[src/rtl/dmem_pkg.sv]
// -----------------------------------------------------------------------------
// dmem_pkg
// Shared types for the data-memory load/store sequencer.
//   mem_size_t   : access size encoding used on req_size (3 is illegal)
//   dmem_state_t : controller FSM states
//   misaligned() : alignment / legality check for a request
// -----------------------------------------------------------------------------
package dmem_pkg;

    typedef enum logic [1:0] {
        SIZE_B = 2'd0,
        SIZE_H = 2'd1,
        SIZE_W = 2'd2
    } mem_size_t;

    typedef enum logic [2:0] {
        IDLE,
        READ,
        LRESP,
        MERGE,
        WRITE,
        ERR
    } dmem_state_t;

    // True when the access cannot be performed: half on an odd address,
    // word off a word boundary, or the unused size encoding 3.
    function automatic logic misaligned(input logic [1:0] size,
                                        input logic [1:0] offset);
        logic bad;
        case (size)
            SIZE_B:  bad = 1'b0;
            SIZE_H:  bad = offset[0];
            SIZE_W:  bad = (offset != 2'd0);
            default: bad = 1'b1;
        endcase
        return bad;
    endfunction

endpackage

[src/rtl/dmem_lane_align.sv]
// -----------------------------------------------------------------------------
// dmem_lane_align
// Purely combinational little-endian lane logic for the data-memory path.
//   word        in  32  full memory word
//   offset      in  2   byte offset within the word (addr[1:0])
//   size        in  2   access size (mem_size_t encoding)
//   is_unsigned in  1   zero-extend loads when 1, sign-extend when 0
//   store_data  in  32  right-justified store data
//   load_data   out 32  addressed lane, extended to 32 bits
//   merged_word out 32  word with the addressed lane(s) replaced by store data
// -----------------------------------------------------------------------------
module dmem_lane_align
    import dmem_pkg::*;
(
    input  logic [31:0] word,
    input  logic [1:0]  offset,
    input  logic [1:0]  size,
    input  logic        is_unsigned,
    input  logic [31:0] store_data,
    output logic [31:0] load_data,
    output logic [31:0] merged_word
);

    logic [7:0]  lane_b;
    logic [15:0] lane_h;

    always_comb begin
        // NOTE: every output of a combinational block gets a default first so
        // that no path through the case statements leaves it unassigned (latch).
        load_data = '0;
        lane_b    = word[{offset, 3'b000} +: 8];
        lane_h    = word[{offset[1], 4'b0000} +: 16];
        case (size)
            SIZE_B:  load_data = {{24{~is_unsigned & lane_b[7]}}, lane_b};
            SIZE_H:  load_data = {{16{~is_unsigned & lane_h[15]}}, lane_h};
            SIZE_W:  load_data = word;
            default: load_data = '0;
        endcase
    end

    always_comb begin
        merged_word = word;
        case (size)
            SIZE_B:  merged_word[{offset, 3'b000} +: 8]     = store_data[7:0];
            SIZE_H:  merged_word[{offset[1], 4'b0000} +: 16] = store_data[15:0];
            SIZE_W:  merged_word = store_data;
            default: merged_word = word;
        endcase
    end

endmodule

[src/rtl/dmem_controller.sv]
// -----------------------------------------------------------------------------
// dmem_controller
// Load/store sequencer between the core memory stage and a word-wide data
// memory with a one-cycle registered read. Sub-word stores are done as
// read-modify-write; misaligned or illegal-size requests complete with an
// error and never touch memory.
//   clk, reset (sync, active high)
//   req_valid/req_ready handshake, req_write, req_size, req_unsigned,
//   req_addr, req_wdata                        : request from the core
//   resp_valid (1-cycle pulse), resp_rdata, resp_error : completion
//   mem_read_addr, mem_read_data              : memory read port
//   mem_write_addr, mem_write_data, mem_write_enable : memory write port
// -----------------------------------------------------------------------------
module dmem_controller
    import dmem_pkg::*;
#(
    parameter int ADDR_W = 32,
    parameter int DATA_W = 32
)
(
    input  logic              clk,
    input  logic              reset,
    input  logic              req_valid,
    output logic              req_ready,
    input  logic              req_write,
    input  logic [1:0]        req_size,
    input  logic              req_unsigned,
    input  logic [ADDR_W-1:0] req_addr,
    input  logic [DATA_W-1:0] req_wdata,
    output logic              resp_valid,
    output logic [DATA_W-1:0] resp_rdata,
    output logic              resp_error,
    output logic [ADDR_W-1:0] mem_read_addr,
    input  logic [DATA_W-1:0] mem_read_data,
    output logic [ADDR_W-1:0] mem_write_addr,
    output logic [DATA_W-1:0] mem_write_data,
    output logic              mem_write_enable
);

    dmem_state_t       state;
    dmem_state_t       state_next;

    logic [ADDR_W-1:0] addr_q;
    logic [DATA_W-1:0] wdata_q;
    logic              write_q;
    logic [1:0]        size_q;
    logic              unsigned_q;

    logic              accept;
    logic [DATA_W-1:0] load_data;
    logic [DATA_W-1:0] merged_word;

    // Ready is held low while reset is asserted, even if the state is IDLE.
    assign req_ready = (state == IDLE) && !reset;
    assign accept    = req_valid && req_ready;

    // ---------------------------------------------------------------- state
    always_ff @(posedge clk) begin
        // NOTE: sequential state is updated with non-blocking assignments so
        // every register samples the pre-edge values of the others.
        if (reset) begin
            state <= IDLE;
        end else begin
            state <= state_next;
        end
    end

    // ------------------------------------------------------ capture registers
    always_ff @(posedge clk) begin
        // NOTE: capture registers are reset too, because the memory-side
        // address and data outputs are driven straight from them and must
        // read 0 out of reset.
        if (reset) begin
            addr_q     <= '0;
            wdata_q    <= '0;
            write_q    <= 1'b0;
            size_q     <= 2'd0;
            unsigned_q <= 1'b0;
        end else if (accept) begin
            addr_q     <= req_addr;
            wdata_q    <= req_wdata;
            write_q    <= req_write;
            size_q     <= req_size;
            unsigned_q <= req_unsigned;
        end
    end

    // ------------------------------------------------------------ next state
    always_comb begin
        state_next = state;
        case (state)
            IDLE: begin
                if (accept) begin
                    if (misaligned(req_size, req_addr[1:0])) begin
                        state_next = ERR;
                    end else if (req_write && (req_size == SIZE_W)) begin
                        state_next = WRITE;
                    end else begin
                        // Loads and sub-word stores both need the word first.
                        state_next = READ;
                    end
                end
            end
            READ:    state_next = write_q ? MERGE : LRESP;
            LRESP:   state_next = IDLE;
            MERGE:   state_next = IDLE;
            WRITE:   state_next = IDLE;
            ERR:     state_next = IDLE;
            default: state_next = IDLE;
        endcase
    end

    // ------------------------------------------------------------- lane logic
    dmem_lane_align u_lane_align (
        .word        (mem_read_data),
        .offset      (addr_q[1:0]),
        .size        (size_q),
        .is_unsigned (unsigned_q),
        .store_data  (wdata_q),
        .load_data   (load_data),
        .merged_word (merged_word)
    );

    // ---------------------------------------------------------------- outputs
    assign mem_read_addr  = addr_q;
    assign mem_write_addr = addr_q;

    // Completion-side outputs are suppressed in a reset cycle so a pending
    // MERGE/WRITE can never strobe memory while reset is high.
    always_comb begin
        resp_valid       = 1'b0;
        resp_error       = 1'b0;
        resp_rdata       = '0;
        mem_write_enable = 1'b0;
        mem_write_data   = '0;
        if (!reset) begin
            case (state)
                LRESP: begin
                    resp_valid = 1'b1;
                    resp_rdata = load_data;
                end
                MERGE: begin
                    resp_valid       = 1'b1;
                    mem_write_enable = 1'b1;
                    mem_write_data   = merged_word;
                end
                WRITE: begin
                    resp_valid       = 1'b1;
                    mem_write_enable = 1'b1;
                    mem_write_data   = wdata_q;
                end
                ERR: begin
                    resp_valid = 1'b1;
                    resp_error = 1'b1;
                end
                default: ;
            endcase
        end
    end

endmodule
[config.mk]
export PLATFORM = ihp-sg13g2
export DESIGN_NAME = dmem_controller
export DESIGN_NICKNAME = d
export VERILOG_FILES = /design/src/rtl/dmem_pkg.sv /design/src/rtl/dmem_lane_align.sv /design/src/rtl/dmem_controller.sv
export SDC_FILE = /design/constraint.sdc
export NUM_CORES = 1
export LEC_CHECK = 0
export ABC_CLOCK_PERIOD_IN_PS = 2700
export BUFFER_PORTS_ARGS = -buffer_cell sg13g2_buf_4
export CAP_MARGIN = 0
export CORE_UTILIZATION = 54
export DETAILED_ROUTE_END_ITERATION = 10
export GPL_TIMING_DRIVEN = 0
export HOLD_SLACK_MARGIN = 0.1
export MAX_ROUTING_LAYER = Metal4
export PLACE_DENSITY = 0.88
export SYNTH_ARGS = -nofsm -noshare
export SYNTH_HDL_FRONTEND = slang
export SYNTH_SLANG_ARGS = --single-unit
export TNS_END_PERCENT = 5
[constraint.sdc]
create_clock -name clk -period 2.7 [get_ports clk]
set_input_delay 0.135 -clock clk [delete_from_list [all_inputs] [get_ports clk]]
set_output_delay 0.135 -clock clk [all_outputs]
set_load 0.02 [all_outputs]
Word-level counts from Yosys, hierarchy flattened --
Cells that the tools add are included.
Cells by class: add/subtract/negate cells 2, equality and inequality tests 10, shift operators 6, multiplexer cells 22, bitwise operators 3, reductions and logical operators 10
Operators with widths (number):
- case mux 32 bit (3 select lines) | 2
- 2-to-1 mux 32 bit | 3
- bitwise mux 32 bit | 2
- case mux 32 bit (2 select lines) | 1
- variable shift 16 x 7 -> 32 bit, first input constant | 1
- variable shift 8 x 7 -> 32 bit, first input constant | 1
- indexed part select 16 x 7 -> 32 bit | 1
- indexed part select 32 x 6 -> 16 bit | 1
- indexed part select 32 x 6 -> 8 bit | 1
- indexed part select 8 x 7 -> 32 bit | 1
- negator 5 -> 7 bit | 2
- 2-to-1 mux 1 bit | 9
- 2-to-1 mux 3 bit | 3
- equality test 3 x 2 -> 1 bit, second input constant | 2
- equality test 3 bit, second input constant | 2
- case mux 3 bit (2 select lines) | 1
- equality test 2 x 1 -> 1 bit, second input constant | 2
- equality test 2 bit, second input constant | 2
- logical NOT 2 bit | 2
- OR reduction 4 bit | 1
- equality test 3 x 1 -> 1 bit, second input constant | 1
- logical AND 1 bit | 3
- logical NOT 3 bit | 1
- case mux 1 bit (3 select lines) | 1
- 6 further kinds | 7
Storage, ports and cells: bits in registers 71, word-level logic and storage cells 59

Longest topological paths before layout --
Gate-level depths: netlist of run 1.
word-level depth 8, gate-level depth with buffers 8

Modules after synthesis --
Synthesis of run 1 repeated with hierarchy kept, for this count alone.
Second synthesis, totals: cell total of the unflattened synthesis 647, area, all modules 9841.9 um^2
By module, submodules not included:
- dmem_controller | instances 1, cells each 428, area each 7397.3 um^2, sequential area each 3478.2 um^2
- dmem_lane_align | instances 1, cells each 219, area each 2444.6 um^2, sequential area each 0.0 um^2

Least setup slack after synthesis of run 1 --
OpenSTA, ideal clock, no wires.
kind flip-flop to output port, start register addr_q[1] (netlist: mem_read_addr[1]), end output port mem_write_data[10], data arrival time 1.026 ns, slack 1.539 ns, cell stages (with the launch flop) 7, buffers on the path 2, cells stage by stage dfrbpq_1 > buf_8 > nor2_1 > a21o_1 > buf_4 > a21oi_2 > o21ai_1
Between the ends: longest elaborated chain between the ends 6, elaborated cells between the ends (all ways) 11
Ends and longest elaborated chain:
- from (decl) | line dmem_controller.sv:43 | logic [ADDR_W-1:0] addr_q;
- from (signal assigned) | line dmem_controller.sv:80 | addr_q <= req_addr;
- negator 5 -> 7 bit, on equally long branches | line dmem_lane_align.sv:45, dmem_lane_align.sv:44
- indexed part select 16 x 7 -> 32 bit (tied with other cells) | line dmem_lane_align.sv:45 | SIZE_H: merged_word[{offset[1], 4'b0000} +: 16] = store_data[15:0];
- bitwise mux 32 bit, on equally long branches | line dmem_lane_align.sv:45, dmem_lane_align.sv:44
- case mux 32 bit (3 select lines) * | line dmem_lane_align.sv:43 | case (size)
- case mux 32 bit (2 select lines) * | line dmem_controller.sv:137 | case (state)
- 2-to-1 mux 32 bit * | line dmem_controller.sv:136 | if (!reset) begin
- to (decl) | line dmem_controller.sv:36 | output logic [DATA_W-1:0] mem_write_data,
Every way passes the cells marked *; elsewhere a longest branch is shown, timed or not.

Worst setup path in the final report of run 1 --
start register addr_q[1] (netlist: mem_read_addr[1]), end output port mem_write_data[14]
Same word-level chain as after synthesis.

==> qor.csv, run 1 <==
metric;value;unit
Worst Path Required;2570;ps
I/O pin count;235;
Non-Filler Instances;1082;
Syn Inst Count;638;
port bufs;233;
pin count of the biggest net entering global routing;17;
vias in the first global route;6843;
register share of total power;50.6;%
drt pass-1 iters;5;
die width;164;um
Leakage;0.272;uW
Syn Std Cell Area;8960;um^2
Die Ht;164;um
P_int;2350;uW
grt Metal4 use;5.68;%
first-pass GRT wire length;55500;um
RSZ-0062 raised after global routing;no;
Starting Density;56.0;%
CTS max path bufs;2;
sw frac;24.5;%
CTS tree;built;
Synth area leaders;dfrbpq_1, o21ai_1, nand2_1;
commonest non-fill, non-tap cell in the layout;buf_4;
endpoints failing setup;0;
GR Util Metal3;26.4;%
clock sinks;71;
Clock Skews;7.74;ps
DIE AREA;26800;um^2
CP Max Fanout;8;
Slew Viols, Final;0;
Vias/cell;6.66;
final core occ;92.2;%
Synth top area share;38.8;%
Power Dens Cells;211;nW/um^2
ANT nets after route;0;
Hold Violations, Final;0;
clock latency on the worst-skew pair;340;ps
kind of critical path;reg2out;
Metal2 Resource Use GR;47.6;%
Final WS setup;482;ps
Synth-to-Final Area Change;64.7;%
Slew Limit Headroom;84.4;%
worst hold path type;reg2reg;
Syn Area/Cell;14.0;um^2
Worst EP arrival;2080;ps
# fillers;355;
post-cts sizing count;0;
fin nets;1178;
Ys Warns;1;
most crowded layer after global routing;Metal2;
CTS Buf Count;17;
H-tree levels;4;
Final min period;2220;ps
initial antenna violation count;0;
FMAX;0.451;GHz
pins over their fanout limit;1;
number of well taps;0;
Peak supply drop;8200;uV
area leader, netlist;dfrbpq_1;
Worst Setup SP;mem_read_addr[1];
GR Util All Layers;26.6;%
dominant synthesized flop cell;dfrbpq_1;
clock root buffer;buf_4;
commonest non-fill, non-tap cells in the layout;buf_4, buf_1, nand2_1;
switching power;764;uW
DRT iter0 DRCs;820;
fin crit share;82.2;%
pre-CTS setup slack;996;ps
HP Start;write_q;
Core Rows;33;
clock slew at reported path FFs;30;ps
nature of the critical path startpoint;flip-flop;
RD Place Congestion;0.811;
violated checks;fanout limit;
Netlist cell types;30;
outcome;finished, violations left;
Clk pwr share;25.6;%
via count;7211;
# DRC;0;
max cap viols;0;
Ant. Diodes;0;
RR Startpoint;state[0];
worst slew pin tran;392;ps
register bit total from synthesis;71;
placed cell count;987;
GRT Residual Overflow;0;
Logic pwr share;23.8;%
nature of the critical path endpoint;primary output;
Core Area;16000;um^2
Avg WL per Cell;35.6;um
dpl hpwl;25700;um
setup TNS;0;ps
Routed WL;38500;um
Seq/Total Area, Yosys;38.8;%
layout cell share with drive strength beyond 1;28.2;%
-- worst max-delay path: stages (launching register included) --
cell	delay (ps)
dfrbpq_1	200
buf_8	90
buf_1	150
nor2_1	230
a21o_1	180
buf_4	100
buf_1	200
a21oi_2	220
o21ai_1	210
buf_4	160
-- path summary, 6_finish.rpt --
path	to	slack [ps]	cells after the start
max	mem_write_data[14]	480	9
min	write_q	320	2
max reg2reg	size_q[0]	870	9
min reg2reg	write_q	320	2
-- area by class of cell --
cell class	instances	area, um^2	share of cell area (%)
plain buffers	89	994	6.74
clock buffers	17	392	2.66
clock inverters	9	49.0	0.332
inverters	11	59.9	0.406
multi-input cells	466	4420	29.9
flip-flops and latches	71	3480	23.6
tie cells	71	515	3.49
repair buffers	348	4840	32.8
-- Yosys cell counts, types with 2 or more instances --
cell / count
nand2_1: 93
nor4_1: 2
nor3_1: 11
dfrbpq_1: 71
or2_1: 4
nand3_1: 49
inv_1: 11
nor2_2: 2
nand3b_1: 9
mux2_1: 20
o21ai_1: 88
nand2_2: 2
a21oi_1: 27
a21oi_2: 5
and2_1: 3
buf_8: 11
nor2b_1: 22
nor2_1: 11
nand4_1: 16
buf_1: 47
a22oi_1: 24
buf_4: 14
nor4_2: 3
buf_2: 16
nand2b_1: 72
-- kinds of logic after synthesis --
logic type      after synthesis  synth area share (%)
compound gates              145                  15.5
buf+inv                     100                  11.8
simple gates                301                  29.7
mux                          20                  4.05
other cells                   1                0.0810
flops                        71                  38.8
-- through the flow --
step	instance area [um^2]	total power, uW	hold WS, ps
2_1_floorplan	9460	1900	231
3_3_place_gp	12800	2160	295
3_5_place_dp	13200	2210	298
4_1_cts	14700	3040	311
5_1_grt	14700	3190	331
6_report	14700	3120	320
-- flip-flops by register name, summed over array words and instances, names as in the netlist --
signal,cells
mem_read_addr,32
wdata_q,32
state,3
size_q,2
unsigned_q,1
write_q,1
-- what timing repair did --
item                      CTS  global route
hold buffers               69             0
setup buffers               0             0
hold endpoints to repair   70             0
-- layer usage --
layer   vias up  wire length (um)
Metal1     3018                 -
Metal2     3373             16800
Metal3      820             15800
Metal4        0              6010
Metal5        -                 0
-- power groups by stage --
stage | Combinational (uW) | Sequential (uW) | Clock [uW]
after detailed placement | 623 | 1580 | 0
after global placement | 580 | 1580 | 0
after global routing | 775 | 1580 | 835
after floorplan | 307 | 1590 | 0
after CTS | 693 | 1570 | 780
final | 743 | 1580 | 799
(Power assumes the default switching activity.)
==> run 2: changes to the inputs <==
--- a/config.mk
+++ b/config.mk
@@ -5,15 +5,16 @@
 export SDC_FILE = /design/constraint.sdc
 export NUM_CORES = 1
 export LEC_CHECK = 0
-export ABC_CLOCK_PERIOD_IN_PS = 2700
+export ABC_AREA = 1
+export ABC_CLOCK_PERIOD_IN_PS = 1790
 export BUFFER_PORTS_ARGS = -buffer_cell sg13g2_buf_4
 export CAP_MARGIN = 0
-export CORE_UTILIZATION = 54
+export CORE_UTILIZATION = 45
 export DETAILED_ROUTE_END_ITERATION = 10
 export GPL_TIMING_DRIVEN = 0
 export HOLD_SLACK_MARGIN = 0.1
 export MAX_ROUTING_LAYER = Metal4
-export PLACE_DENSITY = 0.88
+export PLACE_DENSITY = 0.78
 export SYNTH_ARGS = -nofsm -noshare
 export SYNTH_HDL_FRONTEND = slang
 export SYNTH_SLANG_ARGS = --single-unit
==> constraint.sdc (replaced) <==
create_clock -name clk -period 1.79 [get_ports clk]
set_input_delay 0.0895 -clock clk [delete_from_list [all_inputs] [get_ports clk]]
set_output_delay 0.0895 -clock clk [all_outputs]
set_load 0.02 [all_outputs]
==> qor.csv, run 2 <==
metric;value;unit;change
Syn Inst Count;676;;+6.0%
Core Rows;36;;+9.1%
Netlist cell types;25;;-17%
clock root buffer;buf_8;;
Ant. Diodes;0;;unchanged
simple-gate portion of the synthesized area;28.4;%;-1.4 points
register bit total from synthesis;71;;unchanged
kind of critical path;reg2out;;
Power Dens Cells;375;nW/um^2;+78%
Ys Warns;1;;unchanged
pin count of the biggest net entering global routing;17;;unchanged
Avg WL per Cell;26.9;um;-25%
vias in the first global route;6243;;-8.8%
storage element area;3480;um^2;+0.10%
Compound-Gate Fraction of Synth Area;18.3;%;+2.8 points
clock sinks;71;;unchanged
fin crit share;95.7;%;
grt Metal4 use;0.239;%;-5.4 points
Leakage;0.399;uW;+47%
first-pass GRT wire length;44900;um;-19%
H-tree levels;4;;unchanged
Metal4 wire length;1210;um;-80%
Metal3 WL;13400;um;-15%
Final min period;1710;ps;
dpl hpwl;23100;um;-10%
clock slew at reported path FFs;30;ps;about the same
initial antenna violation count;0;;unchanged
area leader, netlist;dfrbpq_1;;
top-count cell post-synth;nand2_1;;
Starting Density;46.2;%;-9.8 points
RSZ-0062 raised after global routing;yes;;
Slew Viols, Final;0;;unchanged
Die Ht;174;um;+6.4%
violated checks;fanout limit;;
max cap viols;0;;unchanged
ANT nets after route;0;;unchanged
Metal2 Resource Use GR;33.4;%;-14 points
Slew Limit Headroom;91.3;%;+6.9 points
fin nets;1220;;+3.6%
die width;174;um;+6.4%
commonest non-fill, non-tap cells in the layout;buf_4, nand2_1, o21ai_1;;
dominant synthesized flop cell;dfrbpq_1;;
Syn Std Cell Area;8730;um^2;-2.5%
wire length on Metal2;15600;um;-7.0%
most crowded layer after global routing;Metal2;;
final hold slack;155;ps;-165 ps
worst slew pin tran;218;ps;-174 ps
drt pass-1 iters;5;;unchanged
Synth area leaders;dfrbpq_1, o21ai_1, nand2_1;;
GR Util All Layers;18.4;%;-8.1 points
GR Util Metal3;20.9;%;-5.5 points
RD Place Congestion;0.736;;-9.3%
Vias/cell;5.41;;-19%
# DRC;0;;unchanged
FMAX;0.584;GHz;
CP Max Fanout;8;;unchanged
number of well taps;0;;unchanged
largest family of logic cells by synthesized area;simple AND/OR/NAND/NOR gates;;
Non-Filler Instances;1124;;+3.9%
# fillers;770;;+120%
Worst EP arrival;1620;ps;-460 ps
Worst Path Required;1700;ps;-870 ps
CTS max path bufs;2;;unchanged
via count;6084;;-16%
Peak supply drop;7710;uV;-6.0%
Seq/Total Area, Yosys;39.9;%;+1.0 points
GRT Residual Overflow;0;;unchanged
XOR/XNOR Fraction of Synth Area;0;%;unchanged
Synth-to-Final Area Change;72.1;%;
top post-synthesis cells by count;nand2_1, o21ai_1, dfrbpq_1;;
pins over their fanout limit;1;;unchanged
Syn Area/Cell;12.9;um^2;-8.0%
endpoints failing setup;0;;unchanged
multi-input logic area;4080;um^2;-7.6%
mux contribution to synthesized area;0;%;-4.1 points
CTS tree;built;;
Synth top area share;39.9;%;+1.0 points
Hold Violations, Final;0;;unchanged
commonest non-fill, non-tap cell in the layout;buf_4;;
outcome;finished, violations left;;
clock latency on the worst-skew pair;290;ps;-50 ps
Core Area;18900;um^2;+18%
CTS Buf Count;17;;unchanged
Clock Skews;10.9;ps;+3.15 ps
nature of the critical path endpoint;primary output;;
I/O pin count;235;;unchanged
DRT iter0 DRCs;447;;-45%
worst hold path type;in2reg;;
DIE AREA;30400;um^2;+13%
nature of the critical path startpoint;flip-flop;;
layout cell share with drive strength beyond 1;30.1;%;+1.9 points
placed cell count;1017;;+3.0%
Routed WL;30200;um;-22%
port bufs;234;;+0.43%
final core occ;79.6;%;-13 points
[run 2: final cells by class]
class                   instances  area share, %
plain buffers                  75           4.96
multi-input cells             458           27.2
inverters                      70           2.85
clock buffers                  17           4.99
flip-flops and latches         71           23.2
clock inverters                 9          0.326
repair buffers                353           33.1
tie cells                      71           3.43
[run 2: critical path: stages (launching register included)]
cell	delay (ps)
dfrbpq_2	190
buf_8	90
buf_8	80
buf_4	90
nor3_1	150
nor2_1	90
o21ai_1	150
buf_2	130
buf_8	80
nand2b_1	60
o21ai_1	70
buf_4	150
[run 2: path summary, 6_finish.rpt]
path                         start                 end  slack [ps]  cells past startpoint
setup / recovery  mem_read_addr[1]  mem_write_data[13]          80                     11
hold / removal               reset   mem_read_addr[24]         160                      5
setup reg to reg          state[1]         wdata_q[23]         290                     10
hold reg to reg        wdata_q[26]         wdata_q[26]         310                      2
[run 2: stage by stage]
step	cell area (um^2)	setup slack, ps	power (uW)	TNS (ps)
floorplan	9240	653	3020	0
global placement	12600	436	3500	0
detailed placement	12900	159	3550	0
CTS	14900	-2.68	5580	-2.68
global route	15000	-13.8	5830	-18.4
finish	15000	77.7	5640	0
[run 2: logic make-up after synthesis]
logic type,Yosys count
AO/OA/AOI/OAI,169
buffers and inverters,146
flip-flops,71
other,1
AND/OR/NAND/NOR,289
[run 2: repair_timing]
| item | CTS | global route |
|---|---|---|
| pin swaps | 2 | 5 |
| hold buffers | 71 | 0 |
| gates resized for setup | 3 | 16 |
| setup buffers | 2 | 9 |
| hold endpoints to repair | 70 | 0 |
| endpoints found under the setup margin | 20 | 45 |
[run 2: metal layers]
metal   vias up  share of wire (%)
Metal2     2816                 52
Metal3      200                 44
Metal1     3068                  -
Metal5        -                  0
Metal4        0                4.0
[run 2: power breakdown]
group	switching (uW)	internal [uW]
Sequential	75.5	2350
Combinational	653	627
Clock	578	1350
Total	1310	4330
==> run 3: changes to the inputs <==
--- a/config.mk
+++ b/config.mk
@@ -13,7 +13,6 @@
 export DETAILED_ROUTE_END_ITERATION = 10
 export GPL_TIMING_DRIVEN = 0
 export HOLD_SLACK_MARGIN = 0.1
-export MAX_ROUTING_LAYER = Metal4
 export PLACE_DENSITY = 0.78
 export SYNTH_ARGS = -nofsm -noshare
 export SYNTH_HDL_FRONTEND = slang
==> qor.csv, run 3 (same netlist as run 2, synthesis figures left out) <==
metric;value;unit;change
port bufs;234;;unchanged
CTS max path bufs;2;;unchanged
kind of critical path;reg2out;;
Core Area;18900;um^2;unchanged
fin nets;1218;;-0.16%
worst slew pin tran;234;ps;+16.0 ps
Slew Limit Headroom;90.7;%;-0.64 points
Clock Skews;11.4;ps;+0.513 ps
Area after DPL;12900;um^2;unchanged
layout cell share with drive strength beyond 1;29.9;%;-0.12 points
via count;6073;;-0.18%
endpoints failing setup;0;;unchanged
fin crit share;97.7;%;+2.1 points
first-pass GRT wire length;44800;um;-0.21%
R2R cell count;10;;unchanged
clock sinks;71;;unchanged
CTS tree;built;;
nature of the critical path startpoint;flip-flop;;
commonest non-fill, non-tap cells in the layout;buf_4, nand2_1, o21ai_1;;
ANT nets after route;0;;unchanged
Final min period;1750;ps;+37.1 ps
clock root buffer;buf_8;;
Hold Crit Depth;5;;unchanged
Routed WL;30100;um;-0.41%
Worst Path Required;1700;ps;about the same
Hold Violations, Final;0;;unchanged
drt pass-1 iters;4;;-1
die width;174;um;unchanged
fin area;15000;um^2;-0.22%
outcome;finished, violations left;;
commonest non-fill, non-tap cell in the layout;buf_4;;
GRT Residual Overflow;0;;unchanged
H-tree levels;4;;unchanged
Core Rows;36;;unchanged
RD Place Congestion;0.586;;-20%
violated checks;fanout limit;;
CTS Buf Count;17;;unchanged
Ant. Diodes;0;;unchanged
Worst EP arrival;1660;ps;+40 ps
Vias/cell;5.41;;about the same
pins over their fanout limit;1;;unchanged
pin count of the biggest net entering global routing;17;;unchanged
Avg WL per Cell;26.8;um;-0.23%
RSZ-0062 raised after global routing;yes;;
setup TNS;0;ps;unchanged
clock latency on the worst-skew pair;290;ps;about the same
number of well taps;0;;unchanged
DRT iter0 DRCs;374;;-16%
vias in the first global route;6204;;-0.62%
Synth-to-Final Area Change;71.7;%;
Leakage;0.401;uW;+0.37%
CP Max Fanout;8;;unchanged
max cap viols;0;;unchanged
dpl hpwl;23100;um;unchanged
Die Ht;174;um;unchanged
I/O pin count;235;;unchanged
worst hold path type;in2reg;;
Peak supply drop;7720;uV;+0.15%
clock slew at reported path FFs;30;ps;about the same
Slew Viols, Final;0;;unchanged
initial antenna violation count;0;;unchanged
Starting Density;46.2;%;unchanged
GR Util All Layers;13.2;%;-5.2 points
nature of the critical path endpoint;primary output;;
FMAX;0.572;GHz;-2.1%
DIE AREA;30400;um^2;unchanged
# DRC;0;;unchanged
Power Dens Cells;376;nW/um^2;+0.11%
r2r setup slk;260;ps;-30 ps
-- run 3: changes by cell type in the layout (fill, tap and decap cells not counted) --
cell	before	now
buf_1	83	81
dfrbpq_2	2	1
buf_8	9	8
dfrbpq_1	69	70
inv_1	67	68
buf_2	18	19
inv_2	5	4
-- run 3: critical path, stage by stage (launching register included) --
cell	delay (ps)
dfrbpq_1	200
buf_8	100
buf_8	80
buf_4	90
nor3_1	150
nor2_1	100
o21ai_1	140
buf_2	160
nand2b_1	70
o21ai_1	100
buf_4	190
-- run 3: power by group --
part / internal (uW) / switching [uW]
Clock: 1350 / 581
Combinational: 623 / 650
Sequential: 2350 / 75.2
-- run 3: final cells by class --
type,instances,area [um^2]
fill,773,3890
timing repair buffer,351,4940
inverter,70,426
sequential,71,3480
clock buffer,17,749
tie,71,515
buffer,75,746
clock inverter,9,49.0
multi-input combinational,458,4080
-- run 3: through the flow --
stage | power, uW | hold slack, ps | setup WS (ps) | utilization [%] | std cells
finish | 5630 | 156 | 40.5 | 79.4 | 1122
floorplan | 3020 | 189 | 653 | - | 746
CTS | 5580 | 146 | -2.68 | 78.8 | 1116
global placement | 3500 | 254 | 436 | 66.9 | 980
detailed placement | 3550 | 256 | 159 | 68.3 | 1017
global route | 5820 | 176 | -59.1 | 79.4 | 1122
-- run 3: path summary, 6_finish.rpt --
path | from | endpoint
worst max-delay path | mem_read_addr[1] | mem_write_data[11]
worst min register to register | wdata_q[26] | wdata_q[26]
worst max register to register | state[1] | wdata_q[23]
worst min-delay path | reset | mem_read_addr[24]
-- run 3: repair_timing --
action	in CTS	in global routing
hold buffers	71	0
resized for setup	3	15
setup buffers	2	7
setup endpoints to repair	20	39
cloned	0	0
pin swaps	2	4
endpoints found under the hold margin	70	0
-- run 3: metal layers --
metal   routed length (um)  part of all wire, %  GRT usage [%]
Metal2               15500                   52           33.5
Metal3               13400                   44           20.9
Metal4                1170                  3.9         0.0746
Metal5                  30                 0.10              0
